--- src/rtl/mcu_spi_tx_fifo.sv ---
// SPI-slave transmit path: words queued in a small FIFO are serialised onto
// mcu_sdo. mcu_sck and mcu_cs_n are oversampled on fpga_sck, not used as clocks.
module mcu_spi_tx_fifo #(
   parameter int unsigned WIDTH     = 16,
   parameter int unsigned DEPTH     = 4,
   parameter bit          CPOL      = 1'b0,
   parameter bit          CPHA      = 1'b0,
   parameter bit          MSB_FIRST = 1'b1,
   parameter bit          IDLE_SDO  = 1'b0
) (
   input  logic                   fpga_sck,
   input  logic                   reset,
   input  logic                   mcu_sck,
   input  logic                   mcu_cs_n,
   input  logic                   load,
   input  logic [WIDTH-1:0]       data_load,
   output logic                   mcu_sdo,
   output logic                   ready,
   output logic [$clog2(DEPTH):0] fifo_count,
   output logic                   busy,
   output logic                   word_done,
   output logic                   underrun,
   output logic                   overflow,
   output logic                   aborted
);
   localparam int unsigned AW   = $clog2(DEPTH);
   localparam int unsigned CNTW = AW + 1;
   localparam int unsigned BW   = $clog2(WIDTH + 1);

   typedef enum logic {IDLE = 1'b0, ACTIVE = 1'b1} state_t;

   // [0],[1] synchroniser stages, [2] previous synchronised value for edge detect
   logic [2:0]       sck_sync;
   logic [2:0]       cs_sync;

   logic             sck_rise_c, sck_fall_c, lead_c, trail_c;
   logic             launch_c, sample_c, cs_fall_c, cs_rise_c;

   logic [WIDTH-1:0] mem [DEPTH];
   logic [AW-1:0]    wr_ptr, rd_ptr;
   logic [CNTW-1:0]  count_d;
   logic             push_c, pop_c;

   state_t           state_q, state_d;
   logic [WIDTH-1:0] sr_q, sr_d;
   logic [BW-1:0]    bit_cnt_q, bit_cnt_d;
   logic             need_load_q, need_load_d;
   logic             load_word_c;
   logic             word_done_d, underrun_d, aborted_d;
   logic             sdo_bit_c;

   // Two-flop synchronisers plus one edge-detect stage, reset to idle levels
   always_ff @(posedge fpga_sck) begin
      if (reset) begin
         sck_sync <= {3{CPOL}};
         cs_sync  <= 3'b111;
      end else begin
         sck_sync <= {sck_sync[1:0], mcu_sck};
         cs_sync  <= {cs_sync[1:0], mcu_cs_n};
      end
   end

   // Map raw SCK edges onto launch/sample; SCK edges are ignored while CS is high
   always_comb begin
      sck_rise_c = sck_sync[1] & ~sck_sync[2];
      sck_fall_c = ~sck_sync[1] & sck_sync[2];
      cs_fall_c  = ~cs_sync[1] & cs_sync[2];
      cs_rise_c  = cs_sync[1] & ~cs_sync[2];
      lead_c     = CPOL ? sck_fall_c : sck_rise_c;
      trail_c    = CPOL ? sck_rise_c : sck_fall_c;
      launch_c   = (CPHA ? lead_c : trail_c) & ~cs_sync[1];
      sample_c   = (CPHA ? trail_c : lead_c) & ~cs_sync[1];
   end

   // Push is gated by the registered ready only, so a same-cycle pop never frees a slot
   assign push_c  = load & ready;
   assign count_d = fifo_count + CNTW'(push_c) - CNTW'(pop_c);

   // FIFO pointers, occupancy, ready and overflow pulse
   always_ff @(posedge fpga_sck) begin
      if (reset) begin
         wr_ptr     <= '0;
         rd_ptr     <= '0;
         fifo_count <= '0;
         ready      <= 1'b1;
         overflow   <= 1'b0;
      end else begin
         if (push_c) wr_ptr <= wr_ptr + AW'(1);
         if (pop_c)  rd_ptr <= rd_ptr + AW'(1);
         fifo_count <= count_d;
         ready      <= (count_d != CNTW'(DEPTH));
         overflow   <= load & ~ready;
      end
   end

   // FIFO storage (contents need no reset; pointers define validity)
   always_ff @(posedge fpga_sck) begin
      if (push_c) mem[wr_ptr] <= data_load;
   end

   assign sdo_bit_c = MSB_FIRST ? sr_q[WIDTH-1] : sr_q[0];

   // Next-state, shifter and pulse logic
   always_comb begin
      state_d     = state_q;
      sr_d        = sr_q;
      bit_cnt_d   = bit_cnt_q;
      need_load_d = need_load_q;
      load_word_c = 1'b0;
      pop_c       = 1'b0;
      word_done_d = 1'b0;
      underrun_d  = 1'b0;
      aborted_d   = 1'b0;
      case (state_q)
         IDLE: begin
            bit_cnt_d   = '0;
            need_load_d = 1'b0;
            if (cs_fall_c) begin
               state_d = ACTIVE;
               if (CPHA) need_load_d = 1'b1;
               else      load_word_c = 1'b1;
            end
         end
         ACTIVE: begin
            if (cs_rise_c) begin
               state_d     = IDLE;
               // a loaded word that has not reached WIDTH samples is cut short
               aborted_d   = ~need_load_q & (bit_cnt_q != BW'(WIDTH));
               bit_cnt_d   = '0;
               need_load_d = 1'b0;
            end else begin
               if (sample_c && (bit_cnt_q != BW'(WIDTH))) begin
                  bit_cnt_d   = bit_cnt_q + BW'(1);
                  word_done_d = (bit_cnt_q == BW'(WIDTH - 1));
               end
               if (launch_c) begin
                  if (need_load_q || (bit_cnt_q == BW'(WIDTH))) load_word_c = 1'b1;
                  else if (MSB_FIRST) sr_d = {sr_q[WIDTH-2:0], 1'b0};
                  else                sr_d = {1'b0, sr_q[WIDTH-1:1]};
               end
            end
         end
         default: state_d = IDLE;
      endcase
      if (load_word_c) begin
         pop_c       = (fifo_count != '0);
         sr_d        = (fifo_count != '0) ? mem[rd_ptr] : '0;
         underrun_d  = (fifo_count == '0);
         bit_cnt_d   = '0;
         need_load_d = 1'b0;
      end
   end

   // State, shifter and registered outputs
   always_ff @(posedge fpga_sck) begin
      if (reset) begin
         state_q     <= IDLE;
         sr_q        <= '0;
         bit_cnt_q   <= '0;
         need_load_q <= 1'b0;
         mcu_sdo     <= IDLE_SDO;
         busy        <= 1'b0;
         word_done   <= 1'b0;
         underrun    <= 1'b0;
         aborted     <= 1'b0;
      end else begin
         state_q     <= state_d;
         sr_q        <= sr_d;
         bit_cnt_q   <= bit_cnt_d;
         need_load_q <= need_load_d;
         mcu_sdo     <= (state_q == ACTIVE) ? sdo_bit_c : IDLE_SDO;
         busy        <= (state_d == ACTIVE);
         word_done   <= word_done_d;
         underrun    <= underrun_d;
         aborted     <= aborted_d;
      end
   end

endmodule

--- config.mk ---
export PLATFORM = asap7
export DESIGN_NAME = mcu_spi_tx_fifo
export DESIGN_NICKNAME = d
export VERILOG_FILES = /design/src/rtl/mcu_spi_tx_fifo.sv
export SDC_FILE = /design/constraint.sdc
export NUM_CORES = 1
export LEC_CHECK = 0
export BUFFER_PORTS_ARGS = -buffer_cell BUFx3_ASAP7_75t_R
export CORE_MARGIN = 0.5
export CORE_UTILIZATION = 53
export CORNER = BC
export CTS_BUF_LIST = BUFx8_ASAP7_75t_R
export CTS_CLUSTER_DIAMETER = 15
export DETAILED_ROUTE_END_ITERATION = 8
export PLACE_DENSITY = 0.69
export SETUP_SLACK_MARGIN = 30.0
export SKIP_LAST_GASP = 1
export SYNTH_ARGS = -nofsm -noshare
export SYNTH_HDL_FRONTEND = slang
export SYNTH_SLANG_ARGS = --single-unit
--- constraint.sdc ---
# times in ps, capacitances in fF
create_clock -name fpga_sck -period 395 [get_ports fpga_sck]
set_input_delay 19.75 -clock fpga_sck [delete_from_list [all_inputs] [get_ports fpga_sck]]
set_output_delay 19.75 -clock fpga_sck [all_outputs]
set_load 1 [all_outputs]
==> results of run 1 <==
## worst max-delay path: stages (launching register included)
cell and delay (ps):
DFFHQNx1 52, AND5x2 40, AOI21x1 16, OR3x1 37, AOI21x1 15, FAx1 16, XNOR2x2 25, XNOR2x2 26
OR5x1 32
## power by group
group,switching (W),leakage [nW],internal (W),total [W]
logic,0.000176,25.5,0.000250,0.000425
registers,0.000102,16.5,0.000644,0.000746
clock network,0.000138,1.90,0.000132,0.000270
total,0.000416,44.0,0.00103,0.00144
## layout by cell type (no fill, tap or decap), drive strengths merged
| master | synthesis | layout |
|---|---|---|
| NAND2 | 54 | 54 |
| BUF | 32 | 65 |
| OR2 | 4 | 4 |
| OR3 | 10 | 10 |
| OA21 | 34 | 34 |
| NOR2 | 54 | 54 |
| AOI21 | 4 | 4 |
| OA211 | 32 | 32 |
| INV | 56 | 61 |
| OR4 | 1 | 1 |
| AO22 | 1 | 1 |
| AND4 | 1 | 1 |
| AND2 | 9 | 9 |
| AND5 | 1 | 1 |
| XOR2 | 1 | 1 |
| FA | 1 | 1 |
| OR5 | 1 | 1 |
| XNOR2 | 4 | 4 |
| AOI221 | 15 | 15 |
| AO21 | 52 | 52 |
| MAJ | 1 | 1 |
| DFFHQN | 107 | 107 |
| AND3 | 14 | 14 |
| OAI21 | 18 | 18 |
## state kept, by name (all words and copies together) (netlist names), named ones only
name and count:
wr_ptr 2, cs_sync 3, bit_cnt_q 5, fifo_count 3, sr_q 16, word_done 1, mem 64, sck_sync 3
ready 1, aborted 1, state_q 1, overflow 1, underrun 1, rd_ptr 2, mcu_sdo 1
## area by class of cell
cell class	instances	area (um2)	area share [%]
Multi-Input combinational cell	312	32.0	42.8
Sequential cell	107	31.2	41.7
Timing Repair Buffer	54	4.42	5.90
Inverter	56	2.49	3.33
Tap cell	82	2.39	3.20
Clock buffer	11	1.92	2.57
Clock inverter	5	0.350	0.468
## how the worst min path moves through the flow
| stage | to | slack [ps] |
|---|---|---|
| 2_1_floorplan | overflow | 20 |
| 3_3_place_gp | cs_sync[1] | 33 |
| 3_5_place_dp | cs_sync[1] | 32 |
| 4_1_cts | fifo_count[1] | 0.8 |
| 5_1_grt | cs_sync[0] | 1 |
| 6_report | fifo_count[1] | 0.6 |
## metal layers
| layer | routed length [um] | part of all wire, % | track usage, % |
|---|---|---|---|
| M5 | 14 | 1.4 | 1.68 |
| M6 | 0 | 0 | 0 |
| M4 | 74 | 7.2 | 3.55 |
| M3 | 481 | 47 | 17.0 |
| M7 | 0 | 0 | 0 |
| M2 | 463 | 45 | 21.4 |
## stage by stage
stage	hold slack (ps)	instances	worst slack, ps	util [%]
final	0.616	627	132	59.9
after global routing	1.14	627	126	59.9
after CTS	0.767	627	132	59.9
after detailed placement	31.9	590	128	56.9
after global placement	32.5	590	130	56.9
after floorplan	19.8	507	136	-
## logic make-up after synthesis
family	count (synthesis)
flip-flops	107
buffers and inverters	88
adder cells (fa/ha/maj)	2
AO/OA/AOI/OAI	156
AND/OR/NAND/NOR	149
XOR/XNOR	5
==> metrics.yaml, run 1 <==
placement:
  post-dp-hpwl_um: 636
  gp_congestion: 0.509
  placed_cell_area_um2: 71.0
  io_buffer_count: 30
outcome:
  outcome: "finished, final reports clean"
finish:
  antenna_cells: 0
  nets: 562
  stdcell_area_um2: 74.8
  drive_gt1_share_pct: 29.4
  area_growth_pct: 9.47
  n_fill_cell: 655
worst_setup_path:
  worstPathMaxFanout: 6
  rr_startpoint: "bit_cnt_q[0]"
  arrival_ps: 303
  r2r_cells: 8
  crit_end: "ready"
  crit_start: "bit_cnt_q[0]"
  path_class: "reg2reg"
  rrSetupSlack_ps: 132
  critPathLaunchType: "register"
  crit_path_end_kind: "register"
  r2r_end: "ready"
  critPathRequiredTime_ps: 435
clock_network:
  post_cts_resized: 0
  cts_tree: "built"
  h-tree-depth: 3
  cts.sinks: 107
  cts_buffers: 9
  clockBufferDepth: 2
  insertion_delay_ps: 43
  cts_root_buffer: "BUFx8"
  path_clk_slew_ps: 15
  cts_setup_buffers: 0
  ctsHoldBuffers: 21
route:
  wl_um: 1030
  dr_total_vias: 4136
  first_pass_iters: 3
  drc: 0
  drt-vias-per-instance: 6.60
  wl_per_cell_um: 1.65
  drt_iter0_drc: 105
  ant_nets: 0
global_route:
  grt-ovfl-total: 0
  grt_pass1_wl_um: 1710
  grt_usage_pct: 8.87
  grt_pass1_vias: 3816
  grt_max_degree: 65
worst_hold_path:
  min_path_type: "in2reg"
  worstHoldStart: "reset"
  hold_depth: 2
synth:
  synth_fa_ha_area_share_pct: 0.491
  synth_xor_area_share_pct: 1.19
  ys_top_cells_by_area: "DFFHQNx1, NAND2x1, NOR2x1, AO21x1, OA211x2"
  syn_nets: 529
  synth_comb_area_leader: "compound AO/OA/AOI/OAI gates"
  synth_compound_area_share_pct: 25.6
  yosys_warnings: 1
  synth.most_common_cell: "DFFHQNx1"
  yosys-top-cells-count: "DFFHQNx1, NAND2x1, NOR2x1, INVx1, AO21x1"
  synthFlopType: "DFFHQNx1"
  synthCells: 507
  ys_ff_latch: 107
  synthDistinctLibCells: 31
  synth_top_area_share_pct: 45.6
  seq_area_frac_synth_pct: 45.6
  synth_top_area_cell: "DFFHQNx1"
  synthArstFlopShare_pct: 0
  syn_area_um2: 68.4
  synthSimpleGateAreaFrac_pct: 19.6
  syn_area_per_cell_um2: 0.135
sta:
  worst_slew_pin_slew_ps: 231
  maxSlewViolCount: 0
  timing.final.crit_period_ps: 263
  finalSetupViolations: 0
  maxSlewHeadroom_pct: 28.0
  finalSetupTns_ps: 0
  hold_viol: 0
  finalCritPeriodShare_pct: 66.5
  fmax_mhz: 3810
  finClkSkew_ps: 3.00
  rsz0062_at_grt: "no"
pwr:
  total_power_w: 0.00144
  cellLeakagePower_nw: 44.0
  irDropWorstVdd_mv: 9.50
  powerDensity_nw_per_um2: 19300
floorplan:
  design.die.area_um2: 153
  die_w_um: 12.4
  initial_core_util_pct: 54.7
  rows: 41
  core_area_um2: 125
  die_y_um: 12.4
  io_pins: 31
flow_run:
  max-cap-violations: 0
(Power assumes the default switching activity.)
==> inputs of run 2 (changes only) <==
--- a/config.mk
+++ b/config.mk
@@ -5,6 +5,7 @@
 export SDC_FILE = /design/constraint.sdc
 export NUM_CORES = 1
 export LEC_CHECK = 0
+export ABC_AREA = 1
 export BUFFER_PORTS_ARGS = -buffer_cell BUFx3_ASAP7_75t_R
 export CORE_MARGIN = 0.5
 export CORE_UTILIZATION = 53
==> constraint.sdc (replaced) <==
# times in ps, capacitances in fF
create_clock -name fpga_sck -period 263 [get_ports fpga_sck]
set_input_delay 13.15 -clock fpga_sck [delete_from_list [all_inputs] [get_ports fpga_sck]]
set_output_delay 13.15 -clock fpga_sck [all_outputs]
set_load 1 [all_outputs]
==> metrics.yaml, run 2 <==
finish:
  antenna_cells: 0
  regMostFlops: "mem"
  area_growth_pct: 13.2
  final_common_cell: "NAND2x1"
  nets: 613
  layout_common_cells: "NAND2x1, DFFHQNx1, OA21x2"
  drive_gt1_share_pct: 36.6
  largestRegisters: "mem: 64 flops, sr_q: 16 flops, bit_cnt_q: 5 flops"
  largest_reg_flops: 64
synth:
  synthSimpleGateAreaFrac_pct: 24.2
  synthDistinctLibCells: 31
  synth_xor_area_share_pct: 0.912
  synth_top_area_cell: "DFFHQNx1"
  syn_area_um2: 70.3
  synthArstFlopShare_pct: 0
  synth_comb_area_leader: "simple AND/OR/NAND/NOR gates"
  syn_area_per_cell_um2: 0.135
  syn_nets: 544
  synthCells: 522
  seq_area_frac_synth_pct: 44.4
  ys_ff_latch: 107
  synth_top_area_share_pct: 44.4
  synth_compound_area_share_pct: 23.9
  yosys-top-cells-count: "NAND2x1, DFFHQNx1, OA21x2, AOI21x1, INVx1"
  synth.most_common_cell: "NAND2x1"
  synthFlopType: "DFFHQNx1"
  synth_fa_ha_area_share_pct: 0.290
  yosys_warnings: 1
  ys_top_cells_by_area: "DFFHQNx1, NAND2x1, OA21x2, AOI21x1, AO21x1"
floorplan:
  io_pins: 31
  die_w_um: 12.5
  rows: 42
  design.die.area_um2: 157
  core_area_um2: 130
  initial_core_util_pct: 54.2
  die_y_um: 12.5
global_route:
  grt-ovfl-total: 0
  grt_pass1_wl_um: 1860
  grt_pass1_vias: 4211
  grt_usage_pct: 9.34
  grt_max_degree: 34
route:
  wl_um: 1110
  wl_per_cell_um: 1.64
  route.m3.wl_um: 541
  drc: 0
  wl_m4_um: 50
  dr_total_vias: 4455
  drt-vias-per-instance: 6.56
  ant_nets: 0
  first_pass_iters: 2
  drt_iter0_drc: 76
  drt-m2-wl_um: 492
sta:
  maxSlewViolCount: 0
  layout_setup_ws_ps: 40.1
  rsz0062_at_grt: "no"
  finalCritPeriodShare_pct: 84.8
  finalSetupViolations: 0
  fmax_mhz: 4490
  hold_viol: 0
  finClkSkew_ps: 3.20
  worst_slew_pin_slew_ps: 125
  maxSlewHeadroom_pct: 60.9
  timing.final.crit_period_ps: 223
  finalSetupTns_ps: 0
  hold_slack_ps: 1.83
flow_run:
  max-cap-violations: 0
worst_setup_path:
  cpMaxStageDelayCell: "DFFHQNx2"
  crit_chain: "INVx4 > NAND2x1 > NOR2x2 > INVx1 > OAI21x1 > NAND3x2 > AOI21x1 > FAx1 > XOR2x2 > AND3x1 > OAI21x1"
  rr_startpoint: "state_q"
  cp_num_buf_inv: 2
  critPathLaunchType: "register"
  critPathRequiredTime_ps: 303
  path_class: "reg2reg"
  crit_start: "state_q"
  arrival_ps: 263
  crit_family: "simple AND/OR/NAND/NOR gates"
  crit_path_end_kind: "register"
  cp_common_cell: "OAI21x1"
  worstPathMaxFanout: 3
  critical-path-max-stage-delay_ps: 50
placement:
  post-dp-hpwl_um: 728
  place_ws_ps: 17.6
  gp_congestion: 0.518
  io_buffer_count: 30
clock_network:
  cts_root_buffer: "BUFx8"
  cts_buffers: 9
  cts_tree: "built"
  insertion_delay_ps: 42
  clockBufferDepth: 2
  path_clk_slew_ps: 14
  h-tree-depth: 3
  cts.sinks: 107
pwr:
  irDropWorstVdd_mv: 7.02
  powerDensity_nw_per_um2: 26400
  power.switching_w: 0.000604
  cellLeakagePower_nw: 50.5
  total_power_w: 0.00210
  p_int_w: 0.00150
  p_comb_share_pct: 29.2
  switching_share_pct: 28.8
  p_clk_share_pct: 18.8
  p_seq_share_pct: 52.0
outcome:
  outcome: "finished, final reports clean"
worst_hold_path:
  min_path_type: "in2reg"
  worstHoldStart: "data_load[5]"
run 2: changes by cell type in the layout (fill, tap and decap cells not counted), moves of 17 or more:
| cell | previous run | this run |
|---|---|---|
| OA211x2 | 32 | 0 |
| NAND2x1 | 54 | 135 |
| AO21x1 | 52 | 23 |
| AOI21x1 | 4 | 36 |
| NOR2x1 | 54 | 10 |
| INVx1 | 54 | 30 |
| OA21x2 | 34 | 81 |
| BUFx3 | 33 | 51 |
| BUFx2 | 21 | 38 |
run 2: cell families after synthesis:
group	Yosys count
fa+ha+maj	1
flops	107
compound gates	160
xor+xnor	4
simple gates	183
buf+inv	67
run 2: final cells by class:
type                            instances  area, um2
Tap cell                               84       2.45
Clock buffer                           11       1.92
Inverter                               35       1.66
Multi-Input combinational cell        348       34.7
Sequential cell                       107       31.2
Clock inverter                          4      0.219
Timing Repair Buffer                   90       7.38
Fill cell                             695       50.2
run 2: through the flow:
step,instances,area (um2),utilization [%]
floorplan,522,70.3,-
detailed placement,615,73.6,56.7
CTS,672,78.9,60.8
finish,679,79.6,61.3
global placement,615,73.6,56.7
global route,679,79.6,61.3
run 2: layer usage:
metal | global-route usage [%] | share of wire (%)
M6 | 0 | 0
M2 | 23.2 | 44
M5 | 2.85 | 2.5
M7 | 0 | 0
M3 | 18.1 | 49
M4 | 1.64 | 4.5
run 2: path summary, 6_finish.rpt:
path                                   end  slack (ps)  cells after the start
worst max-delay path                 ready          40                     11
worst min-delay path             mem[3][5]           2                      3
worst max register to register       ready          40                     11
worst min register to register  cs_sync[1]          33                      1
run 2: what timing repair did:
action / 4_1_cts / 5_1_grt
setup endpoints to repair: 1 / 2
pin swaps: 1 / 6
resized for setup: 2 / 2
hold buffers: 37 / 1
endpoints found under the hold margin: 72 / 1
setup buffers: 5 / 6
run 2: power groups by stage:
stage,registers (W),logic (W),clock network (W)
final,0.00109,0.000614,0.000394
after global routing,0.00110,0.000645,0.000413
after CTS,0.00109,0.000612,0.000397
after detailed placement,0.00111,0.000592,0
after global placement,0.00111,0.000587,0
after floorplan,0.00110,0.000543,0
run 2: worst min-delay path: stages:
cell,delay (ps)
BUFx2,11
BUFx3,14
OA21x2,16
==> inputs of run 3 (changes only) <==
--- a/config.mk
+++ b/config.mk
@@ -13,7 +13,7 @@
 export CTS_BUF_LIST = BUFx8_ASAP7_75t_R
 export CTS_CLUSTER_DIAMETER = 15
 export DETAILED_ROUTE_END_ITERATION = 8
-export PLACE_DENSITY = 0.69
+export PLACE_DENSITY = 0.72
 export SETUP_SLACK_MARGIN = 30.0
 export SKIP_LAST_GASP = 1
 export SYNTH_ARGS = -nofsm -noshare
==> constraint.sdc (replaced) <==
# times in ps, capacitances in fF
create_clock -name fpga_sck -period 190 [get_ports fpga_sck]
set_input_delay 9.5 -clock fpga_sck [delete_from_list [all_inputs] [get_ports fpga_sck]]
set_output_delay 9.5 -clock fpga_sck [all_outputs]
set_load 1 [all_outputs]
==> metrics.yaml, run 3 (synthesis results as in run 2) <==
worst_setup_path:
  crit_path_end_kind: "register"
  path_class: "reg2reg"
  rr_startpoint: "state_q"
  r2r_cells: 11
  worstPathMaxFanout: 3
  r2r_end: "ready"
  critPathRequiredTime_ps: 232
  rrSetupSlack_ps: -19
  arrival_ps: 251
  critPathLaunchType: "register"
sta:
  layout_setup_ws_ps: -19.0
  fmax_mhz: 4780
  hold_viol: 0
  finalSetupViolations: 3
  finalCritPeriodShare_pct: 110
  timing.final.crit_period_ps: 209
  worst_slew_pin_slew_ps: 86.8
  maxSlewHeadroom_pct: 72.9
  finalSetupTns_ps: -48.4
  finClkSkew_ps: 2.55
  maxSlewViolCount: 0
  rsz0062_at_grt: "yes"
pwr:
  p_seq_share_pct: 49.3
  p_int_w: 0.00219
  p_comb_share_pct: 33.9
  power.switching_w: 0.00101
  irDropWorstVdd_mv: 10.3
  switching_share_pct: 31.5
  total_power_w: 0.00320
  cellLeakagePower_nw: 66.6
  p_clk_share_pct: 16.8
  powerDensity_nw_per_um2: 35200
worst_hold_path:
  hold_depth: 4
  hold_end: "overflow"
  worstHoldStart: "load"
  min_path_type: "in2reg"
outcome:
  outcome: "finished with violations"
  violations: "negative setup slack"
route:
  ant_nets: 0
  wl_um: 1250
  drt_iter0_drc: 87
  first_pass_iters: 3
  drc: 0
  dr_total_vias: 4797
  wl_per_cell_um: 1.71
  drt-vias-per-instance: 6.55
clock_network:
  path_clk_slew_ps: 15
  cts_tree: "built"
  cts.sinks: 107
  cts_buffers: 9
  cts_root_buffer: "BUFx8"
  h-tree-depth: 3
  insertion_delay_ps: 43
  clockBufferDepth: 2
global_route:
  grt_pass1_vias: 4669
  grt_max_degree: 33
  grt_pass1_wl_um: 2140
  grt-ovfl-total: 0
  grt_usage_pct: 11.0
flow_run:
  max-cap-violations: 0
floorplan:
  io_pins: 31
  core_area_um2: 130
  initial_core_util_pct: 54.2
  rows: 42
  die_y_um: 12.5
  die_w_um: 12.5
  design.die.area_um2: 157
finish:
  largestRegisters: "mem: 64 flops, sr_q: 16 flops, bit_cnt_q: 5 flops"
  drive_gt1_share_pct: 53.9
  layout_common_cells: "DFFHQNx1, OA21x2, NAND2x2"
  regMostFlops: "mem"
  antenna_cells: 0
  stdcell_area_um2: 90.8
  final-instance-count-excl-fill: 732
  largest_reg_flops: 64
  nets: 665
  final_common_cell: "DFFHQNx1"
  area_growth_pct: 29.1
placement:
  placed_cell_area_um2: 80.0
  io_buffer_count: 30
  gp_congestion: 0.529
  dp.cells: 655
  post-dp-hpwl_um: 815
-- run 3: worst max path at each step --
stage,start,to,slack [ps],cells past startpoint
finish,state_q,ready,-19,11
global route,state_q,fifo_count[1],-27,10
CTS,state_q,ready,-18,11
detailed placement,cs_sync[1],ready,-27,10
global placement,cs_sync[1],ready,-22,10
floorplan,bit_cnt_q[3],ready,-38,10
-- run 3: stage by stage --
step	util, %	setup WS (ps)	hold slack (ps)
floorplan	-	-37.7	10.1
global placement	61.7	-22.2	22.5
detailed placement	61.7	-27.2	22.5
CTS	68.5	-17.7	0.502
global route	70.0	-26.6	1.93
finish	70.0	-19.0	2.86
-- run 3: power by group through the flow --
stage	Sequential, W	Clock [W]	Combinational [W]
after floorplan	0.00156	0	0.000827
after global placement	0.00157	0	0.000941
after detailed placement	0.00158	0	0.000952
after CTS	0.00156	0.000540	0.00104
after global routing	0.00160	0.000564	0.00113
final	0.00158	0.000536	0.00109
-- run 3: what timing repair did --
item,CTS,global route
pin swaps,39,13
gates resized for setup,48,28
setup buffers,7,4
hold endpoints to repair,72,0
setup endpoints to repair,90,94
hold buffers,43,0
gates cloned,7,0
-- run 3: area by class of cell --
class                      instances  area [um2]
tap                               84        2.45
multi-input combinational        348        39.4
fill                             618        39.0
sequential                       107        31.2
inverter                          35        1.76
clock buffer                       9        1.57
clock inverter                     7       0.525
timing repair buffer             142        14.0
-- run 3: worst max-delay path, cell delays in order (launching register included) --
cell and delay (ps):
DFFHQNx2 51, INVx4 10, NAND2x2 8, NOR2x2 10, BUFx3 14, AOI21x1 9
OAI21x1 15, AOI21x1 13, FAx1 21, XOR2x2 29, AND3x1 20, OAI21x1 9
-- run 3: per-layer routing --
layer | routed length, um | up-vias | share of wire, % | GRT usage [%]
M7 | 0 | - | 0 | 0
M2 | 502 | 2630 | 40 | 25.8
M1 | - | 1957 | - | -
M4 | 70 | 34 | 5.6 | 2.06
M6 | 0 | 0 | 0 | 0
M5 | 34 | 0 | 2.7 | 3.57
M3 | 646 | 176 | 52 | 22.2
